<file path="src/rtl/modulo_mux_scan_n.sv">
// modulo_mux_scan_n
//   Parametrised CHANNELS-way, WIDTH-bit multiplexer with a registered output
//   and a valid/ready handshake. There are two operating modes:
//   - MANUAL: the channel is chosen by sel_in.
//   - SCAN: channels are visited round-robin, with DWELL cycles spent on each.
//   A new sample is captured only when the output slot is free, so a sample
//   that is waiting for the consumer is never overwritten.
//
// Optional feature:
//   MUX_CH_MASK_EN adds a ch_mask input (1 = channel enabled).
//   - SCAN skips masked channels.
//   - A MANUAL select of a masked channel is reported as a select error.
//
// Ports:
//   clk, rst_n      clock (rising edge); asynchronous active-low reset
//   data_in         channel k occupies bits [k*WIDTH +: WIDTH]
//   enable, mode    enable=0 -> idle; mode=0 -> MANUAL, mode=1 -> SCAN
//   sel_in          channel select, used in MANUAL mode only
//   ch_mask         per-channel enable (only with MUX_CH_MASK_EN)
//   out_ready       consumer accepts the sample when out_valid & out_ready
//   out_data        captured sample
//   out_sel         channel index of out_data
//   out_valid       out_data/out_sel hold a sample not yet accepted
//   sel_err         one-cycle pulse after a MANUAL capture with a bad select
module modulo_mux_scan_n #(
  parameter int WIDTH    = 1,
  parameter int CHANNELS = 8,
  parameter int SEL_W    = 3,
  parameter int DWELL    = 4
) (
  input  logic                      clk,
  input  logic                      rst_n,
  input  logic [CHANNELS*WIDTH-1:0] data_in,
  input  logic                      enable,
  input  logic                      mode,
  input  logic [SEL_W-1:0]          sel_in,
`ifdef MUX_CH_MASK_EN
  input  logic [CHANNELS-1:0]       ch_mask,
`endif
  input  logic                      out_ready,
  output logic [WIDTH-1:0]          out_data,
  output logic [SEL_W-1:0]          out_sel,
  output logic                      out_valid,
  output logic                      sel_err
);

  localparam int PTR_W = (CHANNELS > 1) ? $clog2(CHANNELS) : 1;
  localparam int DW_W  = (DWELL > 1) ? $clog2(DWELL) : 1;
  localparam logic [DW_W-1:0] DW_LAST = DW_W'(DWELL - 1);

  typedef enum logic [1:0] {ST_IDLE, ST_MANUAL, ST_SCAN} state_t;

  state_t              state_q, state_d;
  logic [PTR_W-1:0]    ptr_q, ptr_d;
  logic [DW_W-1:0]     dwell_q, dwell_d;
  logic [WIDTH-1:0]    out_data_q, out_data_d;
  logic [SEL_W-1:0]    out_sel_q, out_sel_d;
  logic                out_valid_q, out_valid_d;
  logic                sel_err_q, sel_err_d;

  logic [CHANNELS-1:0] ch_en;
  logic                free;
  logic                sel_ok;
  logic [PTR_W:0]      scan_hit;
  logic [PTR_W:0]      next_hit;

`ifdef MUX_CH_MASK_EN
  assign ch_en = ch_mask;
`else
  assign ch_en = '1;
`endif

  // Select one channel of the packed input bus by integer index.
  function automatic logic [WIDTH-1:0] pick(input logic [CHANNELS*WIDTH-1:0] d,
                                            input int idx);
    logic [WIDTH-1:0] r;
    r = '0;
    for (int k = 0; k < CHANNELS; k++) begin
      if (k == idx) r = d[k*WIDTH +: WIDTH];
    end
    return r;
  endfunction

  // First enabled channel at or after 'start', wrapping around.
  // The MSB of the result is the found flag; the low bits hold the index.
  // The loop runs backwards, so the candidate closest to 'start' is the one
  // written last and therefore wins.
  function automatic logic [PTR_W:0] find_en(input int start,
                                             input logic [CHANNELS-1:0] en);
    logic [PTR_W:0] r;
    int j;
    r = '0;
    for (int i = CHANNELS - 1; i >= 0; i--) begin
      j = (start + i) % CHANNELS;
      if (en[j]) r = {1'b1, PTR_W'(j)};
    end
    return r;
  endfunction

  // A MANUAL select is good only if it names an existing, enabled channel.
  always_comb begin
    sel_ok = 1'b0;
    for (int k = 0; k < CHANNELS; k++) begin
      if ((int'(sel_in) == k) && ch_en[k]) sel_ok = 1'b1;
    end
  end

  // Next-state and datapath logic.
  // Captures are decided by the current state, so a mode change only takes
  // effect from the following edge.
  always_comb begin
    state_d     = state_q;
    ptr_d       = ptr_q;
    dwell_d     = dwell_q;
    out_data_d  = out_data_q;
    out_sel_d   = out_sel_q;
    out_valid_d = out_valid_q;
    sel_err_d   = 1'b0;

    free     = !out_valid_q || out_ready;
    scan_hit = find_en(int'(ptr_q), ch_en);
    next_hit = find_en((int'(scan_hit[PTR_W-1:0]) + 1) % CHANNELS, ch_en);

    // An accepted sample leaves the slot; a capture below refills it.
    if (out_valid_q && out_ready) out_valid_d = 1'b0;

    unique case (state_q)
      ST_MANUAL: begin
        if (free) begin
          out_valid_d = 1'b1;
          out_sel_d   = sel_in;
          if (sel_ok) begin
            out_data_d = pick(data_in, int'(sel_in));
          end else begin
            out_data_d = '0;
            sel_err_d  = 1'b1;
          end
        end
      end
      ST_SCAN: begin
        // At the end of the dwell the counter and pointer freeze until the
        // slot is free, so no channel is skipped while the consumer stalls.
        if (dwell_q != DW_LAST) begin
          dwell_d = dwell_q + 1'b1;
        end else if (free && scan_hit[PTR_W]) begin
          out_valid_d = 1'b1;
          out_data_d  = pick(data_in, int'(scan_hit[PTR_W-1:0]));
          out_sel_d   = SEL_W'(scan_hit[PTR_W-1:0]);
          ptr_d       = next_hit[PTR_W-1:0];
          dwell_d     = '0;
        end
      end
      default: ;
    endcase

    if (!enable)   state_d = ST_IDLE;
    else if (mode) state_d = ST_SCAN;
    else           state_d = ST_MANUAL;

    // Outside SCAN the scan position is parked at zero.
    // As a result, every entry into SCAN restarts at channel 0 with a full dwell.
    if (state_d != ST_SCAN) begin
      ptr_d   = '0;
      dwell_d = '0;
    end
  end

  always_ff @(posedge clk or negedge rst_n) begin
    if (!rst_n) begin
      state_q     <= ST_IDLE;
      ptr_q       <= '0;
      dwell_q     <= '0;
      out_data_q  <= '0;
      out_sel_q   <= '0;
      out_valid_q <= 1'b0;
      sel_err_q   <= 1'b0;
    end else begin
      state_q     <= state_d;
      ptr_q       <= ptr_d;
      dwell_q     <= dwell_d;
      out_data_q  <= out_data_d;
      out_sel_q   <= out_sel_d;
      out_valid_q <= out_valid_d;
      sel_err_q   <= sel_err_d;
    end
  end

  assign out_data  = out_data_q;
  assign out_sel   = out_sel_q;
  assign out_valid = out_valid_q;
  assign sel_err   = sel_err_q;

endmodule
</file>
<file path="config.mk">
export PLATFORM = asap7
export DESIGN_NAME = modulo_mux_scan_n
export DESIGN_NICKNAME = d
export VERILOG_FILES = /design/src/rtl/modulo_mux_scan_n.sv
export SDC_FILE = /design/constraint.sdc
export NUM_CORES = 1
export LEC_CHECK = 0
export BUFFER_PORTS_ARGS = -buffer_cell BUFx3_ASAP7_75t_R
export CORE_MARGIN = 1
export CORE_UTILIZATION = 40
export CORNER = TC
export DETAILED_ROUTE_END_ITERATION = 8
export GPL_ROUTABILITY_DRIVEN = 0
export GPL_TIMING_DRIVEN = 1
export PLACE_DENSITY = 0.66
export SETUP_SLACK_MARGIN = 20.0
export SYNTH_ARGS = -nofsm -noshare
export SYNTH_HDL_FRONTEND = slang
export SYNTH_SLANG_ARGS = --single-unit
</file>
<file path="constraint.sdc">
# times in ps, capacitances in fF
create_clock -name clk -period 210 [get_ports clk]
set_input_delay 21 -clock clk [delete_from_list [all_inputs] [get_ports clk]]
set_output_delay 21 -clock clk [all_outputs]
set_load 1 [all_outputs]
</file>
# Word-level counts from Yosys, hierarchy flattened
# Memories as Yosys holds them, arrays and structs flattened.
# Cells that the tools add are included.
totals:
  inputBits: 16
  elab_cells: 226
  mem_count: 16
  output_inout_bits: 6
  rom_bits: 128
  reg_bits: 13
op_classes:
  n_reduce_logical: 28
  addsub: 16
  muxes: 98
  eq_ne: 29
  n_lt_le_gt_ge: 16
  n_bitwise: 16
memory_table:
  columns: ["memory", "words", "word_bits", "rd", "rd_clocked_by_memory_dff", "write_ports", "line", "source"]
  rows:
  - ["(no name shown)", 8, 1, 1, 0, 0, "95", "if (en[j]) r = {1'b1, PTR_W'(j)};"]
  - ["(no name shown)", 8, 1, 1, 0, 0, "95", null]
  - ["(no name shown)", 8, 1, 1, 0, 0, "95", null]
  - ["(no name shown)", 8, 1, 1, 0, 0, "95", null]
  - ["(no name shown)", 8, 1, 1, 0, 0, "95", null]
  - ["(no name shown)", 8, 1, 1, 0, 0, "95", null]
  - ["10 more memories", null, null, null, null, null, null, null]
ops:
  columns: ["op", "count"]
  rows:
  - ["less-than comparator 4 x 5 -> 1 bit (second input constant)", 15]
  - ["two-way mux 1 bit", 66]
  - ["two-way mux 3 bit", 15]
  - ["OR reduction 3 bit", 15]
  - ["two-way mux 4 bit", 8]
  - ["equality test 3 bit (first input constant)", 8]
  - ["adder 4 x 4 -> 5 bit (second input constant)", 4]
  - ["adder 3 bit (second input constant)", 4]
  - ["equality test 2 x 3 -> 1 bit (first input constant)", 4]
  - ["equality test 3 bit (second input constant)", 4]
  - ["two-way mux 2 bit", 6]
  - ["adder 4 x 3 -> 5 bit (second input constant)", 2]
  - ["inequality test 2 bit (second input constant)", 5]
  - ["AND 1 bit", 8]
  - ["AND 1 bit (first input constant)", 8]
  - ["adder 3 x 1 -> 3 bit (second input constant)", 2]
  - ["adder 3 x 2 -> 3 bit (second input constant)", 2]
  - ["equality test 1 x 3 -> 1 bit (first input constant)", 2]
  - ["equality test 3 x 2 -> 1 bit (second input constant)", 2]
  - ["logical NOT 3 bit", 2]
  - ["case mux 3 bit (2 select lines)", 1]
  - ["nonzero test 2 bit", 3]
  - ["adder 4 x 2 -> 5 bit (second input constant)", 1]
  - ["less-than comparator 3 x 4 -> 1 bit (second input constant)", 1]
  - ["other kinds (13)", 15]

# Depth between registers and ports, before layout
# Gate-level depths: netlist of run 1.
logic_depth:
  depth_word: 35
  depth_mapped: 6
  ltp_nobuf: 5

# Worst setup path before layout of run 1
# No wires, ideal clock.
synth_path:
  path_type: "register to register"
  startpoint: "register state_q[0]"
  endpoint: "register ptr_q[2]"
  t_arrival_ps: 218.8
  setup_time_ps: 18.5
  slack_ps: -27.3
  path_stages_with_launch: 6
  path_buffers: 0
  synth_period_minus_slack_ps: 237.3
  cell_sequence: "DFFASRHQNx1 > INVx2 > OR5x1 > OR3x1 > XNOR2x1 > AND2x4"
synth_via:
  elab_chain_cells: 3
synth_lines:
  columns: ["item", "line", "source"]
  rows:
  - ["from (decl)", "53", "state_t state_q, state_d;"]
  - ["from (signal assigned)", "178", "state_q <= state_d;"]
  - ["equality test 2 bit", "127", "unique case (state_q)"]
  - ["nonzero test 2 bit (no line)", null, null]
  - ["AND reduction 3 bit (no line)", null, null]
  - ["to (signal assigned)", "179", "ptr_q <= ptr_d;"]
  - ["to (decl)", "54", "logic [PTR_W-1:0] ptr_q, ptr_d;"]
# Every way passes these cells.
# A chain may end at the register's enable or synchronous reset.

# Final worst setup path of run 1
layout_path:
  startpoint: "register out_valid_q (netlist: out_valid)"
  endpoint: "register ptr_q[0]"
layout_via:
  elab_chain_cells: 5
layout_lines:
  columns: ["item", "line", "source"]
  rows:
  - ["from (decl)", "58", "logic out_valid_q, out_valid_d;"]
  - ["from (signal assigned)", "183", "out_valid_q <= out_valid_d;"]
  - ["logical NOT 1 bit", "120", "free = !out_valid_q || out_ready;"]
  - ["logical OR 1 bit", "120", null]
  - ["logical AND 1 bit", "145", "end else if (free && scan_hit[PTR_W]) begin"]
  - ["nonzero test 2 bit (no line)", null, null]
  - ["AND reduction 3 bit (no line)", null, null]
# Every way passes these cells.

==> metrics.md, run 1 <==
| Metric | Value |
|---|---|
| Clock buffer count from CTS | `3` |
| Residual antenna-violating net count after detailed routing | `0` |
| Setup Slack @ Placement | `-30.60 ps` |
| Type of the most critical hold path | `input pin to flop` |
| Setup-violating endpoint count in the final report | `4` |
| DRC | `0` |
| Setup repair after global routing missed its margin | `true` |
| Total cell area at the placement stage | `15.66 um2` |
| Kind of end point of the critical path | `flop` |
| TritonCTS clock tree | `built` |
| CP Max Fanout | `3` |
| Switching power total | `between 0.00004 and 0.00005 W` |
| Max Slew Vio Count | `0` |
| PwrDens | `9769 nW/um2` |
| Cells on worst reg2reg path | `5` |
| Clock insertion delay at the later pin of the skew report | `roughly 42 ps` |
| Post-Syn Area | `around 12 um2` |
| Clock Sinks | `12` |
| Required time at the endpoint of the critical path | `237 ps` |
| Sequential fraction of design power | `a little over a third` |
| 1st-iter DRT viols | `24` |
| Startpoint type of the worst setup path | `flop` |
| Maximum resistive drop on vdd | `0.004289 V` |
| Area of all placed cells without fillers | `16.93 um2` |
| Per-cell routed wire length | `1.262 um` |
| Comb pwr share | `31.6%` |
| Max Freq | `4320 MHz` |
| Number of cells in the design after placement | `171` |
| Top_reg_cell synth | `DFFASRHQNx1` |
| Worst slack on hold paths | `2.009 ps` |
| Start-to-end type of the worst setup path | `flop to flop` |
| Count of final hold-check violations | `0` |
| Result of the run | `complete, but fails checks` |
| Per-cell via count in the routed design | `between 5 and 6` |
| Starting density of the core | `around 42%` |
| Post-synth top area share | `about two fifths` |
| Cell leakage power | `13.76 nW` |
| Buffer depth of the longest clock path | `2` |
| Worst Max-Slew Pin Slew | `52.16 ps` |
| Total of buffers placed on input and output ports | `20` |
| GRT Util Overall | `5.446%` |
| Worst slew margin relative to its limit | `83.70%` |
| Share of synthesized flip-flops with an asynchronous set or reset | `100.0%` |
| Core Area | `~27 um2` |
| Count of state elements after synthesis | `12` |
| Num rows | `19` |
| Share of layout cells above drive strength 1 | `between 40% and 50%` |
| Fin nets | `162` |
| Area enclosed by the die boundary | `54.60 um2` |
| Count of max-cap constraint violations | `0` |
| Library cell with the largest summed area after synthesis | `DFFASRHQNx1` |
| Critical path arrival | `around 260 ps` |
| Post-synthesis instance total | `96` |
| M4 routed WL | `23 um` |
| Global-route wire length before repair | `around 370 um` |
| HPWL reported at the end of detailed placement | `183.5 um` |
| Overflow left after global routing | `0` |
| Worst-case setup margin in the final layout | `-21.47 ps` |
| Diodes inserted | `0` |
| Part of the total power dissipated in the clock network | `about a third` |
| IO Pins | `22` |
| Most common cell in the netlist | `INVx1` |
| Share of the yosys chip area belonging to registers | `between 30% and 40%` |
| Total via count in the routed design | `about 970` |
| Maximum clock skew at final layout | `2.911 ps` |
| Violated checks | `setup timing` |
| Clock root buffer master | `BUFx2` |
| Routed length on M3 | `around 120 um` |
| Total routed wirelength | `231 um` |
| Pin count of the biggest net entering global routing | `13` |
| Internal portion of total power | `0.0001155 W` |
| Number of global-route vias before repair | `976` |
| Total negative setup slack | `-60.09 ps` |
| Time the worst path needs with I/O delays and setup | `231.5 ps` |
| Cell depth of the worst min-delay path | `2` |
| Net switching share of the total power | `30.14%` |
| Final instance count without filler cells | `183` |
| DR pass1 iterations | `2` |
| Average cell area after synthesis | `0.1210 um2` |
| Portion of the clock cycle consumed by the worst path in the final layout | `110.2%` |
| Synthesis Warnings | `1` |
| Post-synthesis cell type count | `25` |
| Die Y-Extent | `between 7 and 8 um` |
| Total routed wire length on the M2 layer | `80 um` |
| Layout-stage area growth over the synthesis result | `45.67%` |
| Biggest area contributors in the synthesized netlist | `DFFASRHQNx1, NAND2x1, OA211x2, INVx1, AND2x2` |
| H-tree depth reported by CTS | `1` |
| Die Wd | `around 7.4 um` |
| Post-synth top cells | `INVx1, NAND2x1, DFFASRHQNx1` |
| Clock Pin Slew Worst Setup and Hold Paths | `roughly 23 ps` |
-- power by group through the flow --
stage                Clock, W  Sequential, W  Combinational [W]
floorplan                   0      0.0000600          0.0000278
global placement            0      0.0000600          0.0000485
detailed placement          0      0.0000601          0.0000489
CTS                 0.0000544      0.0000587          0.0000505
global route        0.0000570      0.0000589          0.0000550
finish              0.0000546      0.0000585          0.0000523
-- cell usage in the layout (no fill, tap or decap), drive strengths merged --
cell	count
AOI21	1
XOR2	1
OR2	1
AND3	4
INV	21
AND4	1
NOR2	2
BUF	41
OAI21	1
OA21	2
AO21	6
XNOR2	1
OR3	2
OA211	9
TIEHI	12
OR4	5
AND2	7
DFFASRHQN	12
TIELO	1
NAND2	14
OR5	1
-- area by class of cell --
cell class              instances  area (um2)
inverters                      21      0.9477
tie cells                      13      0.5686
repair buffers                 37       3.412
multi-input cells              58       5.949
well taps                      38       1.108
clock buffers                   4      0.3937
fillers                       159       10.50
flip-flops and latches         12       4.549
-- cells by family (layout without fill, tap and decap cells) --
group | after synthesis | after routing | share of synthesized area [%]
other | 2 | 13 | 0.7528
DFF | 12 | 12 | 39.15
AOI/OAI and AO/OA | 19 | 19 | 17.31
and+or+nand+nor | 37 | 37 | 29.86
buffers and inverters | 24 | 62 | 10.04
xor gates and xnor gates | 2 | 2 | 2.886
-- worst paths after layout --
| kind | startpoint | to | slack, ps |
|---|---|---|---|
| worst min register to register | out_data | out_data | 70 |
| min in group asynchronous | rst_n | ptr_q[1] | 6 |
| worst min-delay path | mode | state_q[1] | 2 |
| worst max register to register | out_valid | ptr_q[0] | -21 |
| worst max-delay path | out_valid | ptr_q[0] | -21 |
| max in group asynchronous | rst_n | out_sel[0] | 186 |
-- critical path, stage by stage (launching register included) --
cell	delay [ps]
DFFASRHQNx1	70
NOR2x2	17
OR5x1	53
BUFx3	25
XOR2x2	31
AND2x2	19
-- registers in the layout, indices dropped and copies added, names as in the netlist --
register	count
dwell_q	2
out_sel	3
state_q	2
out_data	1
ptr_q	3
out_valid	1
-- layer usage --
layer | global-route usage [%] | vias to the layer above | part of all wire (%)
M7 | 0 | - | 0
M1 | - | 393 | -
M6 | 0 | 0 | 0
M2 | 11.44 | 497 | 35
M4 | 2.394 | 17 | 10
M3 | 11.13 | 59 | 51
M5 | 1.631 | 0 | 4.8
-- through the flow --
stage / power (W) / utilization, %
after floorplan: 0.00008777 / -
after global placement: 0.0001085 / 57.10
after detailed placement: 0.0001090 / 57.10
after CTS: 0.0001636 / 60.45
after global routing: 0.0001710 / 61.72
final: 0.0001654 / 61.72
-- what timing repair did --
action / CTS / global route
resized for setup: 1 / 4
setup endpoints to repair: 8 / 9
hold endpoints to repair: 13 / 0
pin swaps: 6 / 3
setup buffers: 2 / 2
hold buffers: 4 / 0
No activity file was read; power rests on OpenSTA's default activity.
==> inputs of run 2 (changes only) <==
--- a/config.mk
+++ b/config.mk
@@ -5,6 +5,7 @@
 export SDC_FILE = /design/constraint.sdc
 export NUM_CORES = 1
 export LEC_CHECK = 0
+export ABC_AREA = 1
 export BUFFER_PORTS_ARGS = -buffer_cell BUFx3_ASAP7_75t_R
 export CORE_MARGIN = 1
 export CORE_UTILIZATION = 40
@@ -12,7 +13,7 @@
 export DETAILED_ROUTE_END_ITERATION = 8
 export GPL_ROUTABILITY_DRIVEN = 0
 export GPL_TIMING_DRIVEN = 1
-export PLACE_DENSITY = 0.66
+export PLACE_DENSITY = 0.65
 export SETUP_SLACK_MARGIN = 20.0
 export SYNTH_ARGS = -nofsm -noshare
 export SYNTH_HDL_FRONTEND = slang
==> run 2 against run 1 <==
Net effect:
- the flow still finishes with violations (setup timing)
- register-to-register slack improved by 21 ps
- first-iteration DRC count did not move
- clock skew fell by 0.33 ps
- non-clock buffer count rose by 2
- count of clock-buffer cells in the layout fell by 1
- synthesized area rose by 12%
- cell count rose by 9.3%
- utilization fell by 1.0 points
- clock power fell by 37%
- highest routed layer unchanged
==> metrics.md, run 2 <==
| Metric | Value |
|---|---|
| Clock buffer count from CTS | `3 (unchanged)` |
| Global-route wire length before repair | `417 um (+12%)` |
| Type of the most critical hold path | `input pin to async pin` |
| Start-to-end type of the worst setup path | `flop to flop` |
| Area enclosed by the die boundary | `59.17 um2 (+8.4%)` |
| Starting density of the core | `42.74% (+0.37 points)` |
| Biggest area contributors in the synthesized netlist | `DFFASRHQNx1, NAND2x1, AOI21x1, NOR2x1, INVx1` |
| TritonCTS clock tree | `built` |
| Overall Power | `0.0001464 W (-11%)` |
| Worst Max-Slew Pin Slew | `67.45 ps (+15.29 ps)` |
| Number of cells in the design after placement | `188 (+9.9%)` |
| Share of the yosys chip area belonging to registers | `35.10% (-4.1 points)` |
| Share of synthesized flip-flops with an asynchronous set or reset | `100.0% (unchanged)` |
| Die Wd | `7.692 um (+4.1%)` |
| Count of state elements after synthesis | `12 (unchanged)` |
| Total routed wirelength | `224 um (-3.0%)` |
| Count of max-cap constraint violations | `0 (unchanged)` |
| Clock Pin Slew Worst Setup and Hold Paths | `20 ps (-3 ps)` |
| IO Pins | `22 (unchanged)` |
| Delay contributed by the slowest stage of the critical path | `64 ps (-7 ps)` |
| Share of layout cells above drive strength 1 | `38.13% (-7.4 points)` |
| Violated checks | `setup timing` |
| Maximum resistive drop on vdd | `0.006693 V (+56%)` |
| Total of buffers placed on input and output ports | `20 (unchanged)` |
| CP Cell Sequence | `INVx1, NAND2x1, NOR2x2, NAND2x2, BUFx3, OR3x1, NAND2x1` |
| Result of the run | `complete, but fails checks` |
| Gate family responsible for the most delay along the worst path | `simple AND/OR/NAND/NOR gates` |
| Cell leakage power | `14.79 nW (+7.5%)` |
| Total via count in the routed design | `991 (+2.6%)` |
| HPWL reported at the end of detailed placement | `188.3 um (+2.6%)` |
| 1st-iter DRT viols | `24 (unchanged)` |
| Per-cell via count in the routed design | `4.955 (-6.1%)` |
| Buffer depth of the longest clock path | `2 (unchanged)` |
| Core Area | `30.33 um2 (+11%)` |
| Worst setup slack for register-to-register paths | `-0.5 ps (+21 ps)` |
| Die Y-Extent | `7.692 um (+4.1%)` |
| Worst-case setup margin in the final layout | `-0.5005 ps (+20.97 ps)` |
| Setup-violating endpoint count in the final report | `1 (-3)` |
| Library cell with the largest summed area after synthesis | `DFFASRHQNx1` |
| Portion of the clock cycle consumed by the worst path in the final layout | `100.2% (-10 points)` |
| Max Freq | `4751 MHz (+10%)` |
| GRT Util Overall | `5.402% (-0.043 points)` |
| Number of global-route vias before repair | `1052 (+7.8%)` |
| Startpoint type of the worst setup path | `flop` |
| Post-synth top cells | `INVx1, NAND2x1, NOR2x1` |
| Clock root buffer master | `BUFx2` |
| Cells on worst reg2reg path | `7 (+2)` |
| Post-synth top area share | `35.10% (-4.1 points)` |
| Max Slew Vio Count | `0 (unchanged)` |
| Residual antenna-violating net count after detailed routing | `0 (unchanged)` |
| Final instance count without filler cells | `200 (+9.3%)` |
| Layout-stage area growth over the synthesis result | `42.07%` |
| Count of buffer and inverter cells on the critical path | `2 (+1)` |
| DRC | `0 (unchanged)` |
| Worst slack on hold paths | `9.762 ps (+7.753 ps)` |
| Required time at the endpoint of the critical path | `232 ps (-4 ps)` |
| H-tree depth reported by CTS | `1 (unchanged)` |
| Most common cell in the netlist | `INVx1` |
| Pin count of the biggest net entering global routing | `13 (unchanged)` |
| Critical path arrival | `233 ps (-25 ps)` |
| Kind of end point of the critical path | `flop` |
| Destination of the worst register-to-register timing path | `ptr_q[2]` |
| Per-cell routed wire length | `1.120 um (-11%)` |
| Top_reg_cell synth | `DFFASRHQNx1` |
| Total routed wire length on the M2 layer | `86 um (+7.5%)` |
| Setup repair after global routing missed its margin | `true` |
| Average cell area after synthesis | `0.1178 um2 (-2.6%)` |
| Post-synthesis instance total | `110 (+15%)` |
| M2 global-route usage | `11.26% (-0.18 points)` |
| Diodes inserted | `0 (unchanged)` |
| Overflow left after global routing | `0 (unchanged)` |
| Synthesis Warnings | `1 (unchanged)` |
| Routed length on M3 | `114 um (-2.6%)` |
| Slowest cell on crit path | `DFFASRHQNx1` |
| Commonest non-fill, non-tap cell in the layout | `BUFx3` |
| Post-Syn Area | `12.96 um2 (+12%)` |
| Maximum clock skew at final layout | `2.578 ps (-0.3334 ps)` |
| PwrDens | `7952 nW/um2 (-19%)` |
| Count of final hold-check violations | `0 (unchanged)` |
| Time the worst path needs with I/O delays and setup | `210.5 ps (-20.97 ps)` |
| Num rows | `20 (+1)` |
| M4 routed WL | `13 um (-43%)` |
| Critical path's most frequent cell | `NAND2x1` |
| M4 Usage GRT | `2.191% (-0.20 points)` |
| Worst slew margin relative to its limit | `78.92% (-4.8 points)` |
| Commonest cells after routing, fill and taps aside | `BUFx3, INVx1, NAND2x1` |
| Clock insertion delay at the later pin of the skew report | `40 ps (-3 ps)` |
| CP Max Fanout | `3 (unchanged)` |
| DR pass1 iterations | `3 (+1)` |
| Fin nets | `178 (+9.9%)` |
| Worst flop-to-flop path startpoint | `dwell_q[0]` |
| M3 Use GR | `11.18% (+0.051 points)` |
| Clock Sinks | `12 (unchanged)` |
| Post-synthesis cell type count | `23 (-8.0%)` |
| Global routing's busiest layer | `M2` |
run 2: cell types whose count changed in the layout (fill, tap and decap cells not counted), moves of 5 or more:
cell | previous run | this run
OA211x2 | 9 | 0
NOR2x1 | 1 | 11
AOI21x1 | 1 | 10
OR4x1 | 5 | 0
run 2: worst max path at each step:
stage                     from    endpoint  cells after the start
CTS                 state_q[1]  out_sel[1]                      6
floorplan           state_q[0]    ptr_q[1]                      7
finish              dwell_q[0]    ptr_q[2]                      7
global placement    state_q[0]    out_data                      5
detailed placement  state_q[0]    out_data                      5
global route        dwell_q[0]    ptr_q[2]                      7
run 2: routing by layer:
layer,vias to the layer above,share of wire [%]
M1,422,-
M2,521,38
M3,33,51
M4,15,5.8
M5,0,4.5
M6,0,0
M7,-,0
run 2: layout make-up:
cell class	count	area [um2]
fillers	171	11.91
inverters	23	1.064
well taps	40	1.166
flip-flops and latches	12	4.549
clock buffers	3	0.2187
multi-input cells	70	7.290
tie cells	13	0.5686
repair buffers	39	3.558
run 2: cells by family (layout without fill, tap and decap cells):
group | after synthesis | after routing | share of synthesized area (%)
simple gates | 42 | 42 | 30.15
compound gates | 27 | 27 | 23.06
buf+inv | 26 | 65 | 9.786
flops | 12 | 12 | 35.10
other cells | 2 | 13 | 0.6749
xor+xnor | 1 | 1 | 1.237
run 2: what timing repair did:
item / 4_1_cts / 5_1_grt
hold endpoints to repair: 13 / 0
setup buffers: 3 / 2
resized for setup: 4 / 4
pin swaps: 2 / 4
hold buffers: 4 / 0
setup endpoints to repair: 9 / 9
run 2: worst reg2reg max path, stage delays in order, from the launching register on:
cell	delay, ps
DFFASRHQNx1	64
INVx1	20
NAND2x1	16
NOR2x2	19
NAND2x2	14
BUFx3	22
OR3x1	29
NAND2x1	11
run 2: stage by stage:
stage	utilization, %	setup TNS, ps	instance area [um2]	setup slack (ps)
floorplan	-	-46.55	13.44	-9.627
global placement	56.30	0	17.07	1.759
detailed placement	56.30	-1.464	17.07	-1.032
CTS	59.47	-6.302	18.04	-2.939
global route	60.72	-46.01	18.41	-9.094
finish	60.72	-0.5005	18.41	-0.5005
run 2: power breakdown:
| part | total, W | internal, W | switching (W) |
|---|---|---|---|
| sequential | 0.0000580 | 0.0000547 | 0.00000338 |
| combinational | 0.0000541 | 0.0000279 | 0.0000263 |
| clock | 0.0000342 | 0.0000147 | 0.0000195 |
==> inputs of run 3 (changes only) <==
--- a/config.mk
+++ b/config.mk
@@ -10,6 +10,8 @@
 export CORE_MARGIN = 1
 export CORE_UTILIZATION = 40
 export CORNER = TC
+export CTS_BUF_LIST = BUFx4_ASAP7_75t_R
+export CTS_CLUSTER_SIZE = 28
 export DETAILED_ROUTE_END_ITERATION = 8
 export GPL_ROUTABILITY_DRIVEN = 0
 export GPL_TIMING_DRIVEN = 1
==> run 3 against run 2 <==
Net effect:
- the flow now finishes without violations
- worst setup slack gained 3.2 ps
- count of clock-buffer cells in the layout is the same
- fmax grew 1.5%
- via count shrank 1.1%
- critical endpoint is now out_sel[0]
- utilization shrank 0.29 points
- critical path type unchanged
- power grew 7.4%
- register-to-register slack gained 3 ps
- clock power grew 32%
- highest routed layer unchanged
==> metrics.md, run 3 (synthesis results as in run 2) <==
| Metric | Value |
|---|---|
| H-tree depth reported by CTS | `1 (unchanged)` |
| Global-route wire length before repair | `423 um (+1.4%)` |
| Clock insertion delay at the later pin of the skew report | `47 ps (+8 ps)` |
| Hold Startpoint | `enable` |
| M4 Usage GRT | `2.191% (unchanged)` |
| 1st-iter DRT viols | `22 (-8.3%)` |
| DRC | `0 (unchanged)` |
| Setup repair after global routing missed its margin | `true` |
| Total negative setup slack | `0 ps (+0.5005 ps)` |
| Area of the multi-input gates | `7.232 um2 (-0.80%)` |
| Buffer depth of the longest clock path | `2 (unchanged)` |
| Final-layout fill cell count | `177 (+3.5%)` |
| Destination of the worst register-to-register timing path | `out_sel[0]` |
| Max Freq | `4824 MHz (+1.5%)` |
| GRT Util Overall | `5.513% (+0.11 points)` |
| Worst min-delay path endpoint | `dwell_q[1]` |
| Max Slew Vio Count | `0 (unchanged)` |
| Share of layout cells above drive strength 1 | `38.13% (unchanged)` |
| DR pass1 iterations | `3 (unchanged)` |
| PwrDens | `8581 nW/um2 (+7.9%)` |
| Routed length on M3 | `118 um (+3.5%)` |
| Setup Slack @ Placement | `-1.032 ps (unchanged)` |
| Total routed wire length on the M2 layer | `84 um (-2.3%)` |
| Kind of end point of the critical path | `flop` |
| Area enclosed by the die boundary | `59.17 um2 (unchanged)` |
| Setup-violating endpoint count in the final report | `0 (-1)` |
| Startpoint type of the worst setup path | `flop` |
| Cells on worst reg2reg path | `6 (-1)` |
| Maximum clock skew at final layout | `1.621 ps (-0.9565 ps)` |
| Internal portion of total power | `0.0001081 W (+11%)` |
| Die Wd | `7.692 um (unchanged)` |
| Commonest non-fill, non-tap cell in the layout | `BUFx3` |
| Number of global-route vias before repair | `1061 (+0.86%)` |
| Area used by sequential logic in the layout | `4.549 um2 (unchanged)` |
| Type of the most critical hold path | `input pin to flop` |
| Worst setup slack for register-to-register paths | `3 ps (+3 ps)` |
| Cell leakage power | `14.43 nW (-2.4%)` |
| TritonCTS clock tree | `built` |
| Net switching share of the total power | `31.24% (-2.3 points)` |
| Count of final hold-check violations | `0 (unchanged)` |
| M4 routed WL | `14 um (+7.7%)` |
| Part of the total power dissipated in the clock network | `28.8% (+5.4 points)` |
| Total of buffers placed on input and output ports | `20 (unchanged)` |
| M2 global-route usage | `11.32% (+0.064 points)` |
| Start-to-end type of the worst setup path | `flop to flop` |
| Overflow left after global routing | `0 (unchanged)` |
| Starting density of the core | `42.74% (unchanged)` |
| Per-cell via count in the routed design | `4.900 (-1.1%)` |
| Maximum resistive drop on vdd | `0.008365 V (+25%)` |
| Worst-case setup margin in the final layout | `2.696 ps (+3.197 ps)` |
| Time the worst path needs with I/O delays and setup | `207.3 ps (-3.197 ps)` |
| Worst flop-to-flop path startpoint | `state_q[0]` |
| Critical path arrival | `238 ps (+5 ps)` |
| Sequential fraction of design power | `37.0% (-2.6 points)` |
| Clock root buffer master | `BUFx4` |
| Total via count in the routed design | `980 (-1.1%)` |
| Cell depth of the worst min-delay path | `3` |
| IO Pins | `22 (unchanged)` |
| Layout-stage area growth over the synthesis result | `41.39%` |
| Per-cell routed wire length | `1.140 um (+1.8%)` |
| Switching power total | `0.00004913 W (about the same)` |
| CP Max Fanout | `5 (+2)` |
| Count of max-cap constraint violations | `0 (unchanged)` |
| Clock Sinks | `12 (unchanged)` |
| Global routing's busiest layer | `M3` |
| Required time at the endpoint of the critical path | `240 ps (+8 ps)` |
| Worst slew margin relative to its limit | `79.04% (+0.11 points)` |
| Die Y-Extent | `7.692 um (unchanged)` |
| Commonest cells after routing, fill and taps aside | `BUFx3, INVx1, NAND2x1` |
| HPWL reported at the end of detailed placement | `188.3 um (unchanged)` |
| Worst Max-Slew Pin Slew | `67.08 ps (-0.3651 ps)` |
| Clock Pin Slew Worst Setup and Hold Paths | `15 ps (-5 ps)` |
| Result of the run | `finished, final reports clean` |
| Residual antenna-violating net count after detailed routing | `0 (unchanged)` |
| Worst slack on hold paths | `4.698 ps (-5.064 ps)` |
| Total routed wirelength | `228 um (+1.8%)` |
| Pin count of the biggest net entering global routing | `13 (unchanged)` |
| Core Area | `30.33 um2 (unchanged)` |
| Clock buffer count from CTS | `3 (unchanged)` |
| Fin nets | `178 (unchanged)` |
| M3 Use GR | `11.61% (+0.43 points)` |
| Comb pwr share | `34.2% (-2.8 points)` |
| Portion of the clock cycle consumed by the worst path in the final layout | `98.72% (-1.5 points)` |
| Diodes inserted | `0 (unchanged)` |
| Num rows | `20 (unchanged)` |
[run 3: power groups by stage]
| stage | logic [W] | registers, W | clock network, W |
|---|---|---|---|
| floorplan | 0.0000296 | 0.0000591 | 0 |
| global placement | 0.0000503 | 0.0000593 | 0 |
| detailed placement | 0.0000509 | 0.0000595 | 0 |
| CTS | 0.0000538 | 0.0000584 | 0.0000461 |
| global route | 0.0000571 | 0.0000586 | 0.0000491 |
| finish | 0.0000538 | 0.0000583 | 0.0000452 |
[run 3: critical path, stage by stage, from the launching register on]
cell and delay (ps):
DFFASRHQNx1 73, NAND2x2 24, BUFx4f 26, NOR2x1 10, AO21x1 26, NOR2x1 12, AO21x2 19
[run 3: final cells by class]
| type | instances | area share [%] |
|---|---|---|
| clock buffer | 3 | 1.671 |
| multi-input combinational | 70 | 39.46 |
| tap | 40 | 6.364 |
| tie | 13 | 3.103 |
| sequential | 12 | 24.82 |
| inverter | 23 | 5.887 |
| timing repair buffer | 39 | 18.70 |
[run 3: per-stage QoR]
step           util [%]  instance area [um2]  cells  total power (W)
6_report          60.43                18.33    200        0.0001573
3_5_place_dp      56.30                17.07    188        0.0001104
5_1_grt           60.43                18.33    200        0.0001648
3_3_place_gp      56.30                17.07    188        0.0001096
4_1_cts           60.00                18.20    199        0.0001584
2_1_floorplan         -                13.44    121       0.00008873
[run 3: how the worst max path moves through the flow]
| stage | from | depth (start not counted) | to |
|---|---|---|---|
| 3_5_place_dp | state_q[0] | 5 | out_data |
| 3_3_place_gp | state_q[0] | 5 | out_data |
| 2_1_floorplan | state_q[0] | 7 | ptr_q[1] |
| 5_1_grt | state_q[1] | 7 | out_sel[0] |
| 4_1_cts | state_q[1] | 6 | out_data |
| 6_report | state_q[0] | 6 | out_sel[0] |
[run 3: per-layer routing]
layer	share of wire, %	vias up
M1	-	422
M3	52	34
M5	4.4	0
M2	37	509
M4	6.1	15
M7	0	-
M6	0	0
[run 3: repair_timing]
item                                    in CTS  in global routing
endpoints found under the setup margin       9                  8
hold buffers                                 5                  0
setup buffers                                3                  1
pin swaps                                    6                  3
hold endpoints to repair                    13                  0
resized for setup                            4                  2
